[config.mk]
export PLATFORM = asap7
export DESIGN_NAME = alu_seq_core
export DESIGN_NICKNAME = d
export VERILOG_FILES = /design/src/rtl/alu_pkg.sv /design/src/rtl/alu_div_seq.sv /design/src/rtl/alu_seq_core.sv
export SDC_FILE = /design/constraint.sdc
export NUM_CORES = 1
export LEC_CHECK = 0
export ABC_AREA = 1
export BUFFER_PORTS_ARGS = -buffer_cell BUFx4_ASAP7_75t_R
export CAP_MARGIN = 20
export CORE_ASPECT_RATIO = 2
export CORE_MARGIN = 0.75
export CORE_UTILIZATION = 25
export CORNER = WC
export CTS_BUF_LIST = BUFx16f_ASAP7_75t_R
export DETAILED_ROUTE_END_ITERATION = 10
export PLACE_DENSITY_LB_ADDON = 0.05
export SYNTH_ARGS = -nofsm -noshare
export SYNTH_HDL_FRONTEND = slang
export SYNTH_SLANG_ARGS = --single-unit
[constraint.sdc]
# times in ps, capacitances in fF
create_clock -name clk -period 2040 [get_ports clk]
set_input_delay 306 -clock clk [delete_from_list [all_inputs] [get_ports clk]]
set_output_delay 306 -clock clk [all_outputs]
set_load 2 [all_outputs]
[src/rtl/alu_pkg.sv]
`default_nettype none
// +----------------------------------------------------------------------+
// | alu_pkg : opcode encodings and FSM state type for alu_seq_core        |
// | Revision 1.0                                                          |
// +----------------------------------------------------------------------+
package alu_pkg;

  localparam logic [3:0] OP_ADD  = 4'h0;
  localparam logic [3:0] OP_SUB  = 4'h1;
  localparam logic [3:0] OP_MUL  = 4'h2;
  localparam logic [3:0] OP_DIV  = 4'h3;
  localparam logic [3:0] OP_AND  = 4'h4;
  localparam logic [3:0] OP_OR   = 4'h5;
  localparam logic [3:0] OP_NAND = 4'h6;
  localparam logic [3:0] OP_NOR  = 4'h7;
  localparam logic [3:0] OP_XOR  = 4'h8;
  localparam logic [3:0] OP_XNOR = 4'h9;
  localparam logic [3:0] OP_EQ   = 4'hA;
  localparam logic [3:0] OP_GT   = 4'hB;
  localparam logic [3:0] OP_SHR  = 4'hC;
  localparam logic [3:0] OP_SHL  = 4'hD;
  // Any opcode at or above this value (including nonzero extra MSBs) is illegal.
  localparam logic [3:0] OP_ILL_LO = 4'hE;

  typedef enum logic [1:0] {
    ST_IDLE = 2'd0,
    ST_EXEC = 2'd1,
    ST_DIV  = 2'd2,
    ST_DONE = 2'd3
  } alu_state_t;

endpackage
`default_nettype wire

[src/rtl/alu_div_seq.sv]
`default_nettype none
// +----------------------------------------------------------------------+
// | alu_div_seq : restoring divider, one quotient bit per clock           |
// | Revision 1.0                                                          |
// +----------------------------------------------------------------------+
module alu_div_seq #(
  parameter int DATA_W = 8
) (
  input  logic              clk,
  input  logic              rst_n,
  input  logic              start,
  input  logic [DATA_W-1:0] a,
  input  logic [DATA_W-1:0] b,
  output logic              busy,
  output logic              done,
  output logic [DATA_W-1:0] quot,
  output logic [DATA_W-1:0] rem
);

  localparam int CNT_W = $clog2(DATA_W + 1);
  localparam logic [CNT_W-1:0] CNT_INIT = CNT_W'(DATA_W);
  localparam logic [CNT_W-1:0] CNT_LAST = CNT_W'(1);

  logic [DATA_W-1:0] rem_q, rem_d;
  logic [DATA_W-1:0] quot_q, quot_d;
  logic [DATA_W-1:0] b_q, b_d;
  logic [CNT_W-1:0]  cnt_q, cnt_d;
  logic              busy_q, busy_d;
  logic              done_q, done_d;

  logic [DATA_W:0]   trial;
  logic [DATA_W-1:0] diff;
  logic              ge;

  // Dividend shifts out of quot MSB-first while quotient bits shift in at the LSB.
  always_comb begin
    trial = {rem_q, quot_q[DATA_W-1]};
    ge    = (trial >= {1'b0, b_q});
    diff  = trial[DATA_W-1:0] - b_q;

    rem_d  = rem_q;
    quot_d = quot_q;
    b_d    = b_q;
    cnt_d  = cnt_q;
    busy_d = busy_q;
    done_d = 1'b0;

    if (start) begin
      rem_d  = '0;
      quot_d = a;
      b_d    = b;
      cnt_d  = CNT_INIT;
      busy_d = 1'b1;
    end else if (busy_q) begin
      rem_d  = ge ? diff : trial[DATA_W-1:0];
      quot_d = {quot_q[DATA_W-2:0], ge};
      cnt_d  = cnt_q - CNT_LAST;
      if (cnt_q == CNT_LAST) begin
        busy_d = 1'b0;
        done_d = 1'b1;
      end
    end
  end

  always_ff @(posedge clk or negedge rst_n) begin
    if (!rst_n) begin
      rem_q  <= '0;
      quot_q <= '0;
      b_q    <= '0;
      cnt_q  <= '0;
      busy_q <= 1'b0;
      done_q <= 1'b0;
    end else begin
      rem_q  <= rem_d;
      quot_q <= quot_d;
      b_q    <= b_d;
      cnt_q  <= cnt_d;
      busy_q <= busy_d;
      done_q <= done_d;
    end
  end

  assign busy = busy_q;
  assign done = done_q;
  assign quot = quot_q;
  assign rem  = rem_q;

endmodule
`default_nettype wire

[src/rtl/alu_seq_core.sv]
`default_nettype none
// +----------------------------------------------------------------------+
// | alu_seq_core : handshaked ALU with registered results and seq. divide |
// | Revision 1.0                                                          |
// +----------------------------------------------------------------------+
module alu_seq_core
  import alu_pkg::*;
#(
  parameter int DATA_W = 8,
  parameter int OUT_W  = 2 * DATA_W,
  parameter int FUN_W  = 4
) (
  input  logic              clk,
  input  logic              RST,
  input  logic              Enable,
  input  logic              IN_VALID,
  output logic              IN_READY,
  input  logic [DATA_W-1:0] A,
  input  logic [DATA_W-1:0] B,
  input  logic [FUN_W-1:0]  ALU_FUN,
  output logic [OUT_W-1:0]  ALU_OUT,
  output logic              OUT_VALID,
  output logic              CARRY,
  output logic              ZERO,
  output logic              DIV0,
  output logic              ERR
);

  alu_state_t        state_q, state_d;
  logic [DATA_W-1:0] a_q, a_d;
  logic [DATA_W-1:0] b_q, b_d;
  logic [FUN_W-1:0]  fun_q, fun_d;
  logic [OUT_W-1:0]  alu_out_q, alu_out_d;
  logic              out_valid_q, out_valid_d;
  logic              carry_q, carry_d;
  logic              zero_q, zero_d;
  logic              div0_q, div0_d;
  logic              err_q, err_d;

  logic              accept;
  logic              div_start;
  logic              div_busy;
  logic              div_done;
  logic [DATA_W-1:0] div_quot;
  logic [DATA_W-1:0] div_rem;

  logic [OUT_W-1:0]  op_res;
  logic              op_carry;
  logic              op_div0;
  logic              op_err;
  logic [DATA_W:0]   sum_w;
  logic [DATA_W-1:0] logic_res;

  assign IN_READY = (state_q == ST_IDLE) && Enable;
  assign accept   = IN_VALID && IN_READY;

  alu_div_seq #(
    .DATA_W (DATA_W)
  ) u_div (
    .clk   (clk),
    .rst_n (RST),
    .start (div_start),
    .a     (A),
    .b     (B),
    .busy  (div_busy),
    .done  (div_done),
    .quot  (div_quot),
    .rem   (div_rem)
  );

  // Single-cycle operations on the captured operands; DIV here only ever means B==0.
  always_comb begin
    sum_w     = {1'b0, a_q} + {1'b0, b_q};
    logic_res = '0;
    op_res    = '0;
    op_carry  = 1'b0;
    op_div0   = 1'b0;
    op_err    = 1'b0;
    case (fun_q)
      FUN_W'(OP_ADD): begin
        op_res   = OUT_W'(sum_w);
        op_carry = sum_w[DATA_W];
      end
      FUN_W'(OP_SUB): begin
        op_res   = OUT_W'(a_q) - OUT_W'(b_q);
        op_carry = (a_q < b_q);
      end
      FUN_W'(OP_MUL): op_res = OUT_W'(a_q) * OUT_W'(b_q);
      FUN_W'(OP_DIV): begin
        op_res  = OUT_W'({DATA_W{1'b1}});
        op_div0 = 1'b1;
      end
      FUN_W'(OP_AND):  begin logic_res = a_q & b_q;    op_res = OUT_W'(logic_res); end
      FUN_W'(OP_OR):   begin logic_res = a_q | b_q;    op_res = OUT_W'(logic_res); end
      FUN_W'(OP_NAND): begin logic_res = ~(a_q & b_q); op_res = OUT_W'(logic_res); end
      FUN_W'(OP_NOR):  begin logic_res = ~(a_q | b_q); op_res = OUT_W'(logic_res); end
      FUN_W'(OP_XOR):  begin logic_res = a_q ^ b_q;    op_res = OUT_W'(logic_res); end
      FUN_W'(OP_XNOR): begin logic_res = ~(a_q ^ b_q); op_res = OUT_W'(logic_res); end
      FUN_W'(OP_EQ):   op_res = OUT_W'(a_q == b_q);
      FUN_W'(OP_GT):   op_res = OUT_W'(a_q > b_q);
      FUN_W'(OP_SHR):  begin logic_res = a_q >> 1; op_res = OUT_W'(logic_res); end
      FUN_W'(OP_SHL):  op_res = OUT_W'({a_q, 1'b0});
      default: begin
        op_res = '0;
        op_err = 1'b1;
      end
    endcase
  end

  always_comb begin
    state_d     = state_q;
    a_d         = a_q;
    b_d         = b_q;
    fun_d       = fun_q;
    alu_out_d   = alu_out_q;
    out_valid_d = 1'b0;
    carry_d     = carry_q;
    zero_d      = zero_q;
    div0_d      = div0_q;
    err_d       = err_q;
    div_start   = 1'b0;

    case (state_q)
      ST_IDLE: begin
        if (accept) begin
          a_d   = A;
          b_d   = B;
          fun_d = ALU_FUN;
          if ((ALU_FUN == FUN_W'(OP_DIV)) && (B != '0)) begin
            div_start = 1'b1;
            state_d   = ST_DIV;
          end else begin
            state_d = ST_EXEC;
          end
        end
      end
      ST_EXEC: begin
        alu_out_d   = op_res;
        carry_d     = op_carry;
        zero_d      = (op_res == '0);
        div0_d      = op_div0;
        err_d       = op_err;
        out_valid_d = 1'b1;
        state_d     = ST_DONE;
      end
      ST_DIV: begin
        if (div_done && !div_busy) begin
          alu_out_d   = OUT_W'({div_rem, div_quot});
          carry_d     = 1'b0;
          zero_d      = ({div_rem, div_quot} == '0);
          div0_d      = 1'b0;
          err_d       = 1'b0;
          out_valid_d = 1'b1;
          state_d     = ST_DONE;
        end
      end
      ST_DONE: state_d = ST_IDLE;
      default: state_d = ST_IDLE;
    endcase
  end

  always_ff @(posedge clk or negedge RST) begin
    if (!RST) begin
      state_q     <= ST_IDLE;
      a_q         <= '0;
      b_q         <= '0;
      fun_q       <= '0;
      alu_out_q   <= '0;
      out_valid_q <= 1'b0;
      carry_q     <= 1'b0;
      zero_q      <= 1'b0;
      div0_q      <= 1'b0;
      err_q       <= 1'b0;
    end else begin
      state_q     <= state_d;
      a_q         <= a_d;
      b_q         <= b_d;
      fun_q       <= fun_d;
      alu_out_q   <= alu_out_d;
      out_valid_q <= out_valid_d;
      carry_q     <= carry_d;
      zero_q      <= zero_d;
      div0_q      <= div0_d;
      err_q       <= err_d;
    end
  end

  assign ALU_OUT   = alu_out_q;
  assign OUT_VALID = out_valid_q;
  assign CARRY     = carry_q;
  assign ZERO      = zero_q;
  assign DIV0      = div0_q;
  assign ERR       = err_q;

endmodule
`default_nettype wire

==> run metrics, run 1 <==
outcome completed; Avg Inst Size Synth ~0.12 um2; Die H 31.67 um; origin of the worst setup path a_q[5]; clock insertion delay at the later pin of the skew report approximately 71 ps; 1st-iter DRT viols approximately 120; final HPWL from detailed placement about 3300 um; maximum clock path buffer count 2; largest family of logic cells by synthesized area simple AND/OR/NAND/NOR gates; CTS tree built; clk sink count 73; IO Pins 46; post-synthesis sequential area ratio 0.2432; Post-layout nets roughly 1,100; Synth area leader DFFASRHQNx1; RSZ-0062 raised after global routing no; first-pass GRT wire length 5498 um; asr flop ratio synth 1.000; #FFs+latches synth 73; synthesized area 113.8 um2; Cells after Synth just over 900; TNS Setup 0 ps; most common cell in the synthesized netlist INVx1; Max transition margin 0.2694; final wirelength 3916 um; htree depth 3; Hold WS roughly 83 ps; row cnt 111; ranking of synthesized cells by area DFFASRHQNx1 (24%), NOR2x1 (8.8%), FAx1 (8.1%); worst reg2reg path startpoint a_q[5]; fin crit share 0.5511; R2R Setup Slk around 920 ps; via count slightly above 8,000; time the worst path needs with I/O delays and setup roughly 1100 ps; remaining antenna violation count after routing 0; post-synthesis xor/xnor area fraction 0.06421; Tot GR Track Use 0.09174; post-synthesis simple-gate area fraction 0.2944; crit-path max FO 8; Residual DRC 0; cts hold-fix bufs 0; Synth top cells by count INVx1 (149), NOR2x1 (115), AO21x1 (82); Fmax approximately 900 MHz; Placement Cell Area approximately 120 um2; Die ar. around 530 um2; transition time of the tightest slew-check pin 233.8 ps; via count of the first global-routing pass 7,906; Crit. End Element register; path category of the worst min-delay check register to register; Clk pin slew, worst setup/hold paths ~17 ps; Netlist cell types 43; reg2reg path depth 19; Initial Util 0.2520; total congestion overflow 0; P&R area growth vs syn 12.62%; Post-CTS Setup Inserts 0; post-synthesis adder-cell area fraction 0.08535; Post-CTS Resized 0; Placed Cells 1,238; core footprint ~450 um2; Worst EP arrival between 1000 and 1500 ps; crit start category register; Primary FF master, synth DFFASRHQNx1; proportion of layout cells with a drive suffix above 1 0.2047; top cell type's share of synthesized area 0.2432; Final Instance Count excl. Fillers between 1,000 and 1,500; final setup fails 0; CTS root buf BUFx16f; fin area 128.1 um2; I/O Buffers 45; largest net degree at the start of global routing 43; post-synthesis compound-gate area fraction 0.2095; WP data required approximately 2100 ps; clock buffer count from CTS 9; ANT cells 0; DR pass1 iterations 3; die span in x 16.58 um; worst clock skew ~7.5 ps; Hold Fails Final Rpt 0; Slew Viols, Final 0; Critical R2R Capture ZERO; Vias/cell ~6.5; maxcap violations 0; DR WL/cell around 3.1 um; Ys Warns 1; GP Congestion ~0.58; Critical Path End ZERO; crit path kind register to register
## layout by cell type (no fill, tap or decap), types with 26 or more instances in the layout
cell type / netlist / layout
AND3x1: 48 / 48
XOR2x2: 28 / 28
AOI21x1: 33 / 33
OAI21x1: 37 / 37
FAx1: 45 / 45
AO21x1: 82 / 82
NAND2x1: 69 / 69
DFFASRHQNx1: 73 / 73
AND2x2: 26 / 26
TIEHIx1: 1 / 73
NOR2x1: 115 / 115
INVx1: 149 / 152
BUFx4: 0 / 45
## registers in the layout (all words and copies together), names as in the netlist, 2 cells and up
signal	count
u_div.cnt_q	4
a_q	8
b_q	8
u_div.quot	8
u_div.b_q	8
fun_q	4
u_div.rem	8
state_q	2
ALU_OUT	16
## metal layers
| metal | vias up | global-route usage | routed length [um] |
|---|---|---|---|
| M7 | - | 0 | 0 |
| M6 | 0 | 0 | 0 |
| M5 | 0 | 0.01926 | 78 |
| M4 | 49 | 0.01139 | 100 |
| M3 | 228 | 0.2516 | 2572 |
| M2 | 4936 | 0.1486 | 1164 |
| M1 | 2990 | - | - |
## final cells by class
type | instances | area [um2]
clock buffer | 9 | 2.887
clock inverter | 6 | 0.3645
fill | 2261 | 323.4
inverter | 169 | 7.932
multi-input combinational | 647 | 74.34
sequential | 73 | 27.67
tap | 222 | 6.474
tie | 73 | 3.193
timing repair buffer | 54 | 5.263
## worst min path at each step
stage                    start         end  slack (ps)  cells after the start
floorplan           ALU_OUT[8]  ALU_OUT[8]          79                      1
global placement    ALU_OUT[5]  ALU_OUT[5]          83                      1
detailed placement  ALU_OUT[5]  ALU_OUT[5]          84                      1
CTS                 ALU_OUT[5]  ALU_OUT[5]          84                      1
global route        ALU_OUT[5]  ALU_OUT[5]          86                      1
finish              ALU_OUT[8]  ALU_OUT[8]          83                      1
## through the flow
stage | setup slack (ps) | util
detailed placement | 905.1 | 0.2766
finish | 915.8 | 0.2838
global route | 852.8 | 0.2838
global placement | 901.0 | 0.2766
CTS | 902.1 | 0.2838
floorplan | 1085 | -
## cells by family (layout without fill, tap and decap cells)
group / after synthesis / after routing
DFF: 73 / 73
buffers and inverters: 207 / 238
other: 1 / 73
and+or+nand+nor: 337 / 337
xor gates and xnor gates: 45 / 45
AOI/OAI and AO/OA: 216 / 216
adders and majority gates: 49 / 49
## worst max-delay path: stages (launching register included)
cell,delay [ps]
DFFASRHQNx1,154
INVx1,97
NAND2x1,50
FAx1,117
FAx1,54
INVx1,34
FAx1,87
INVx1,30
FAx1,102
XOR2x2,79
AND3x1,41
INVx1,15
OAI21x1,31
AO21x1,46
XOR2x2,48
NAND2x1,22
NAND3x1,22
NOR2x1,21
NAND3x1,17
AOI21x1,18
Power of run 1 is not shown: default switching activity piles up to over one toggle a cycle in this logic, so the estimate is an artifact.
==> run 2, diff against run 1 <==
==> constraint.sdc (replaced) <==
# times in ps, capacitances in fF
create_clock -name clk -period 1050 [get_ports clk]
set_input_delay 157.5 -clock clk [delete_from_list [all_inputs] [get_ports clk]]
set_output_delay 157.5 -clock clk [all_outputs]
set_load 2 [all_outputs]
==> run 2 against run 1 <==
Sequential cell count is the same. Critical path depth grew 3. Worst setup slack lost 860 ps. Core utilization grew 0.82 points. Fmax grew 13%. Final cell count grew 3.6%. Non-clock buffer count grew 45. First-iteration DRC count grew 35%.
==> run metrics, run 2 (synthesis gave the netlist of run 1 again) <==
crit-path max FO 5 (-3); DR pass1 iterations 4 (+1); Crit. End Element register; top routing layer used M5; final setup fails 0 (unchanged); CTS root buf BUFx16f; Slew Viols, Final 0 (unchanged); first-pass GRT wire length 5464 um (-0.62%); commonest non-fill, non-tap cell in the layout INVx1; worst clock skew 5.845 ps (-1.699 ps); total congestion overflow 0 (unchanged); WP data required 1082 ps (-991 ps); Die ar. 525.2 um2 (unchanged); largest net degree at the start of global routing 51 (+19%); Die H 31.67 um (unchanged); clock insertion delay at the later pin of the skew report 69 ps (-2 ps); DR WL M3 2593 um (+0.82%); final HPWL from detailed placement 3348 um (+1.1%); path category of the worst min-delay check register to register; Residual DRC 0 (unchanged); Largest register FFs 16 (unchanged); maxcap violations 0 (unchanged); most frequent cells in the layout INVx1 (149), NOR2x1 (115), AO21x1 (82); remaining antenna violation count after routing 0 (unchanged); Final Instance Count excl. Fillers 1,298 (+3.6%); Tot GR Track Use 0.09123 (-0.0005057); via count 8,356 (+1.9%); wire length on M4 91 um (-9.0%); Fmax 1005 MHz (+13%); Hold WS 81.82 ps (-1.450 ps); Worst EP arrival 1028 ps (-130 ps); clock buffer count from CTS 9 (unchanged); htree depth 3 (unchanged); final wirelength 3934 um (+0.46%); Hold Fails Final Rpt 0 (unchanged); DR WL/cell 3.031 um (-3.0%); core footprint 451.5 um2 (unchanged); fin crit share 0.9481 (+0.3970); TNS Setup 0 ps (unchanged); maximum clock path buffer count 2 (unchanged); clk sink count 73 (unchanged); WL M2 1182 um (+1.5%); Post-layout nets 1,141 (+4.1%); IO Pins 46 (unchanged); proportion of layout cells with a drive suffix above 1 0.2407 (+0.03605); die span in x 16.58 um (unchanged); outcome completed; cts hold-fix bufs 0 (unchanged); RSZ-0062 raised after global routing no; crit path kind register to register; Placed Cells 1,274 (+2.9%); ANT cells 0 (unchanged); crit start category register; row cnt 111 (unchanged); 1st-iter DRT viols 155 (+35%); I/O Buffers 45 (unchanged); transition time of the tightest slew-check pin 202.1 ps (-31.72 ps); via count of the first global-routing pass 7,941 (+0.44%); Clk pin slew, worst setup/hold paths 16 ps (about the same); time the worst path needs with I/O delays and setup 995.5 ps (-128.7 ps); Vias/cell 6.438 (-1.7%); GP Congestion 0.5827 (-0.26%); Max transition margin 0.3685 (+0.09913); P&R area growth vs syn 15.89%; CTS tree built; Initial Util 0.2520 (unchanged)
run 2: worst max-delay path: stages (launching register included):
cell and delay (ps):
DFFASRHQNx1 118, BUFx2 59, NOR2x1 19, AO21x1 41
OA21x2 30, XOR2x2 53, FAx1 59, INVx1 29
FAx1 62, INVx1 29, FAx1 112, NOR2x1 41
INVx1 24, OAI21x1 17, AO21x1 48, AOI21x1 28
XOR2x2 54, NOR2x1 23, NOR3x1 35, NAND2x2 18
NOR2x1 21, NAND3x1 17, AOI21x1 19
run 2: what timing repair did:
item / CTS / global route
endpoints found under the setup margin: 0 / 2
setup buffers: 0 / 9
resized for setup: 0 / 1
run 2: cell type report:
class | instances | area, um2
Tap cell | 222 | 6.474
Clock buffer | 9 | 2.887
Sequential cell | 73 | 27.67
Multi-Input combinational cell | 647 | 74.34
Timing Repair Buffer | 99 | 8.981
Inverter | 169 | 7.946
Clock inverter | 6 | 0.3499
Fill cell | 2276 | 319.7
Tie cell | 73 | 3.193
run 2: per-stage QoR:
step             util  area [um2]  setup slack [ps]
2_1_floorplan       -       116.9             94.63
3_3_place_gp   0.2830       127.8             26.42
3_5_place_dp   0.2830       127.8             25.98
4_1_cts        0.2902       131.0             21.80
5_1_grt        0.2920       131.8             3.568
6_report       0.2920       131.8             54.52
run 2: routing by layer:
metal	vias up	GRT usage
M6	0	0
M4	37	0.009020
M1	3077	-
M2	5039	0.1477
M3	203	0.2535
M7	-	0
M5	0	0.01728
run 2: worst paths after layout:
check | startpoint | end | slack [ps] | cells after the start
max in group asynchronous | RST | u_div.cnt_q[1] | 732 | 2
min in group asynchronous | RST | u_div.rem[4] | 131 | 1
worst min-delay path | ALU_OUT[6] | ALU_OUT[6] | 82 | 1
worst max-delay path | a_q[4] | ZERO | 55 | 22
worst max register to register | a_q[4] | ZERO | 55 | 22
worst min register to register | ALU_OUT[6] | ALU_OUT[6] | 82 | 1
Power of run 2 is left out for the same reason.
==> run 3, diff against run 2 <==
--- a/config.mk
+++ b/config.mk
@@ -14,7 +14,9 @@
 export CORNER = WC
 export CTS_BUF_LIST = BUFx16f_ASAP7_75t_R
 export DETAILED_ROUTE_END_ITERATION = 10
+export GPL_TIMING_DRIVEN = 0
 export PLACE_DENSITY_LB_ADDON = 0.05
+export SLEW_MARGIN = 20
 export SYNTH_ARGS = -nofsm -noshare
 export SYNTH_HDL_FRONTEND = slang
 export SYNTH_SLANG_ARGS = --single-unit
==> run 3 against run 2 <==
Wire length shrank 3.1%. Final cell count grew 1.1%. Fmax decreased by 0.87%. Largest cell class unchanged.
==> run metrics, run 3 (synthesis gave the netlist of run 1 again) <==
Slew Viols, Final 0 (unchanged); Placement Cell Area 128.6 um2 (+0.66%); commonest non-fill, non-tap cell in the layout INVx1; ANT cells 0 (unchanged); GRT Max-Usage Layer M3; Residual DRC 0 (unchanged); remaining antenna violation count after routing 0 (unchanged); CP top delay family adder cells; TNS Setup 0 ps (unchanged); largest net degree at the start of global routing 29 (-43%); total congestion overflow 0 (unchanged); Max transition margin 0.5053 (+0.1368); WP data required 1083 ps (about the same); CTS tree built; P&R area growth vs syn 18.36%; CTS root buf BUFx16f; worst clock skew 5.718 ps (-0.1265 ps); RSZ-0062 raised after global routing no; cell mode on critical path FAx1; GP Congestion 0.5481 (-5.9%); Die ar. 525.2 um2 (unchanged); DR WL M3 2526 um (-2.6%); crit path kind register to register; crit start category register; clock buffer count from CTS 9 (unchanged); clock insertion delay at the later pin of the skew report 68 ps (about the same); IO Pins 46 (unchanged); first-pass GRT wire length 5388 um (-1.4%); Vias/cell 6.390 (-0.74%); worst setup margin 45.79 ps (-8.729 ps); maxcap violations 0 (unchanged); Post-layout nets 1,154 (+1.1%); core footprint 451.5 um2 (unchanged); I/O Buffers 45 (unchanged); fin area 134.7 um2 (+2.1%); fill cell count 2,305 (+1.3%); final wirelength 3811 um (-3.1%); Clk pin slew, worst setup/hold paths 16 ps (about the same); Largest register FFs 16 (unchanged); WP buf/inv 6 (+2); maximum clock path buffer count 2 (unchanged); Fmax 995.8 MHz (-0.87%); CP max stage delay 103 ps (-16 ps); row cnt 111 (unchanged); die span in x 16.58 um (unchanged); dpl ws -67.96 ps (-93.94 ps); Die H 31.67 um (unchanged); fin crit share 0.9564 (+0.008313); proportion of layout cells with a drive suffix above 1 0.2569 (+0.01617); via count 8,384 (+0.34%); Worst EP arrival 1037 ps (+10 ps); wire length on M4 76 um (-16%); clk sink count 73 (unchanged); Tot GR Track Use 0.08896 (-0.002267); outcome completed; DR WL/cell 2.905 um (-4.2%); time the worst path needs with I/O delays and setup 1004 ps (+8.729 ps); final setup fails 0 (unchanged); worst path cell trace BUFx6f, INVx4, NAND2x1, FAx1, BUFx3, XOR2x2, FAx1, INVx1, FAx1, INVx1, FAx1, BUFx2, XOR2x2, OAI22x1, OR4x1, NOR3x1, NAND2x2, NOR2x1, NAND3x1, AOI21x1; Hold Fails Final Rpt 0 (unchanged); CP max stage cell DFFASRHQNx1; DR pass1 iterations 4 (unchanged); Crit. End Element register; transition time of the tightest slew-check pin 158.3 ps (-43.77 ps); crit-path max FO 9 (+4); htree depth 3 (unchanged); via count of the first global-routing pass 8,006 (+0.82%); 1st-iter DRT viols 143 (-7.7%); Util after Layout 0.2982 (+0.006232); most frequent cells in the layout INVx1 (144), NOR2x1 (115), AO21x1 (81); Initial Util 0.2520 (unchanged); M4 usage 0.008725 (-0.0002957); final HPWL from detailed placement 3270 um (-2.3%); path category of the worst min-delay check register to register; WL M2 1153 um (-2.5%); M3 Use GR 0.2474 (-0.006092); GR Util M2 0.1446 (-0.003051)
## run 3: changes by cell type in the layout (fill, tap and decap cells not counted), sizes merged
cell / before / now
BUF: 108 / 121
INV: 175 / 176
## run 3: worst paths after layout
kind                       startpoint             end  slack [ps]  depth (start not counted)
max in group asynchronous         RST  u_div.cnt_q[3]         805                          3
hold / removal             ALU_OUT[0]      ALU_OUT[0]          83                          1
setup / recovery               a_q[2]            ZERO          46                         20
hold reg to reg            ALU_OUT[0]      ALU_OUT[0]          83                          1
setup reg to reg               a_q[2]            ZERO          46                         20
min in group asynchronous         RST    u_div.rem[4]          91                          1
## run 3: metrics by stage
| step | hold WS (ps) | std cells |
|---|---|---|
| global route | 85.64 | 1312 |
| global placement | 83.09 | 1267 |
| finish | 82.53 | 1312 |
| floorplan | 79.04 | 1000 |
| CTS | 84.15 | 1294 |
| detailed placement | 83.45 | 1269 |
## run 3: repair_timing
action	4_1_cts	5_1_grt
endpoints found under the hold margin	0	0
gates resized for setup	16	13
setup endpoints to repair	6	6
hold buffers	0	0
setup buffers	9	18
pin swaps	9	17
## run 3: final cells by class
| class | instances | area [um2] | area share |
|---|---|---|---|
| well taps | 222 | 6.474 | 0.04807 |
| clock inverters | 7 | 0.4666 | 0.003465 |
| flip-flops and latches | 73 | 27.67 | 0.2055 |
| plain buffers | 38 | 3.951 | 0.02934 |
| tie cells | 73 | 3.193 | 0.02371 |
| repair buffers | 74 | 7.421 | 0.05511 |
| inverters | 169 | 8.179 | 0.06074 |
| multi-input cells | 647 | 74.42 | 0.5526 |
| clock buffers | 9 | 2.887 | 0.02144 |
## run 3: layer usage
layer / vias up / part of all wire
M1: 3106 / -
M2: 5067 / 0.30
M3: 180 / 0.66
M4: 31 / 0.020
M5: 0 / 0.014
M6: 0 / 0
M7: - / 0
Power of run 3 is left out for the same reason.
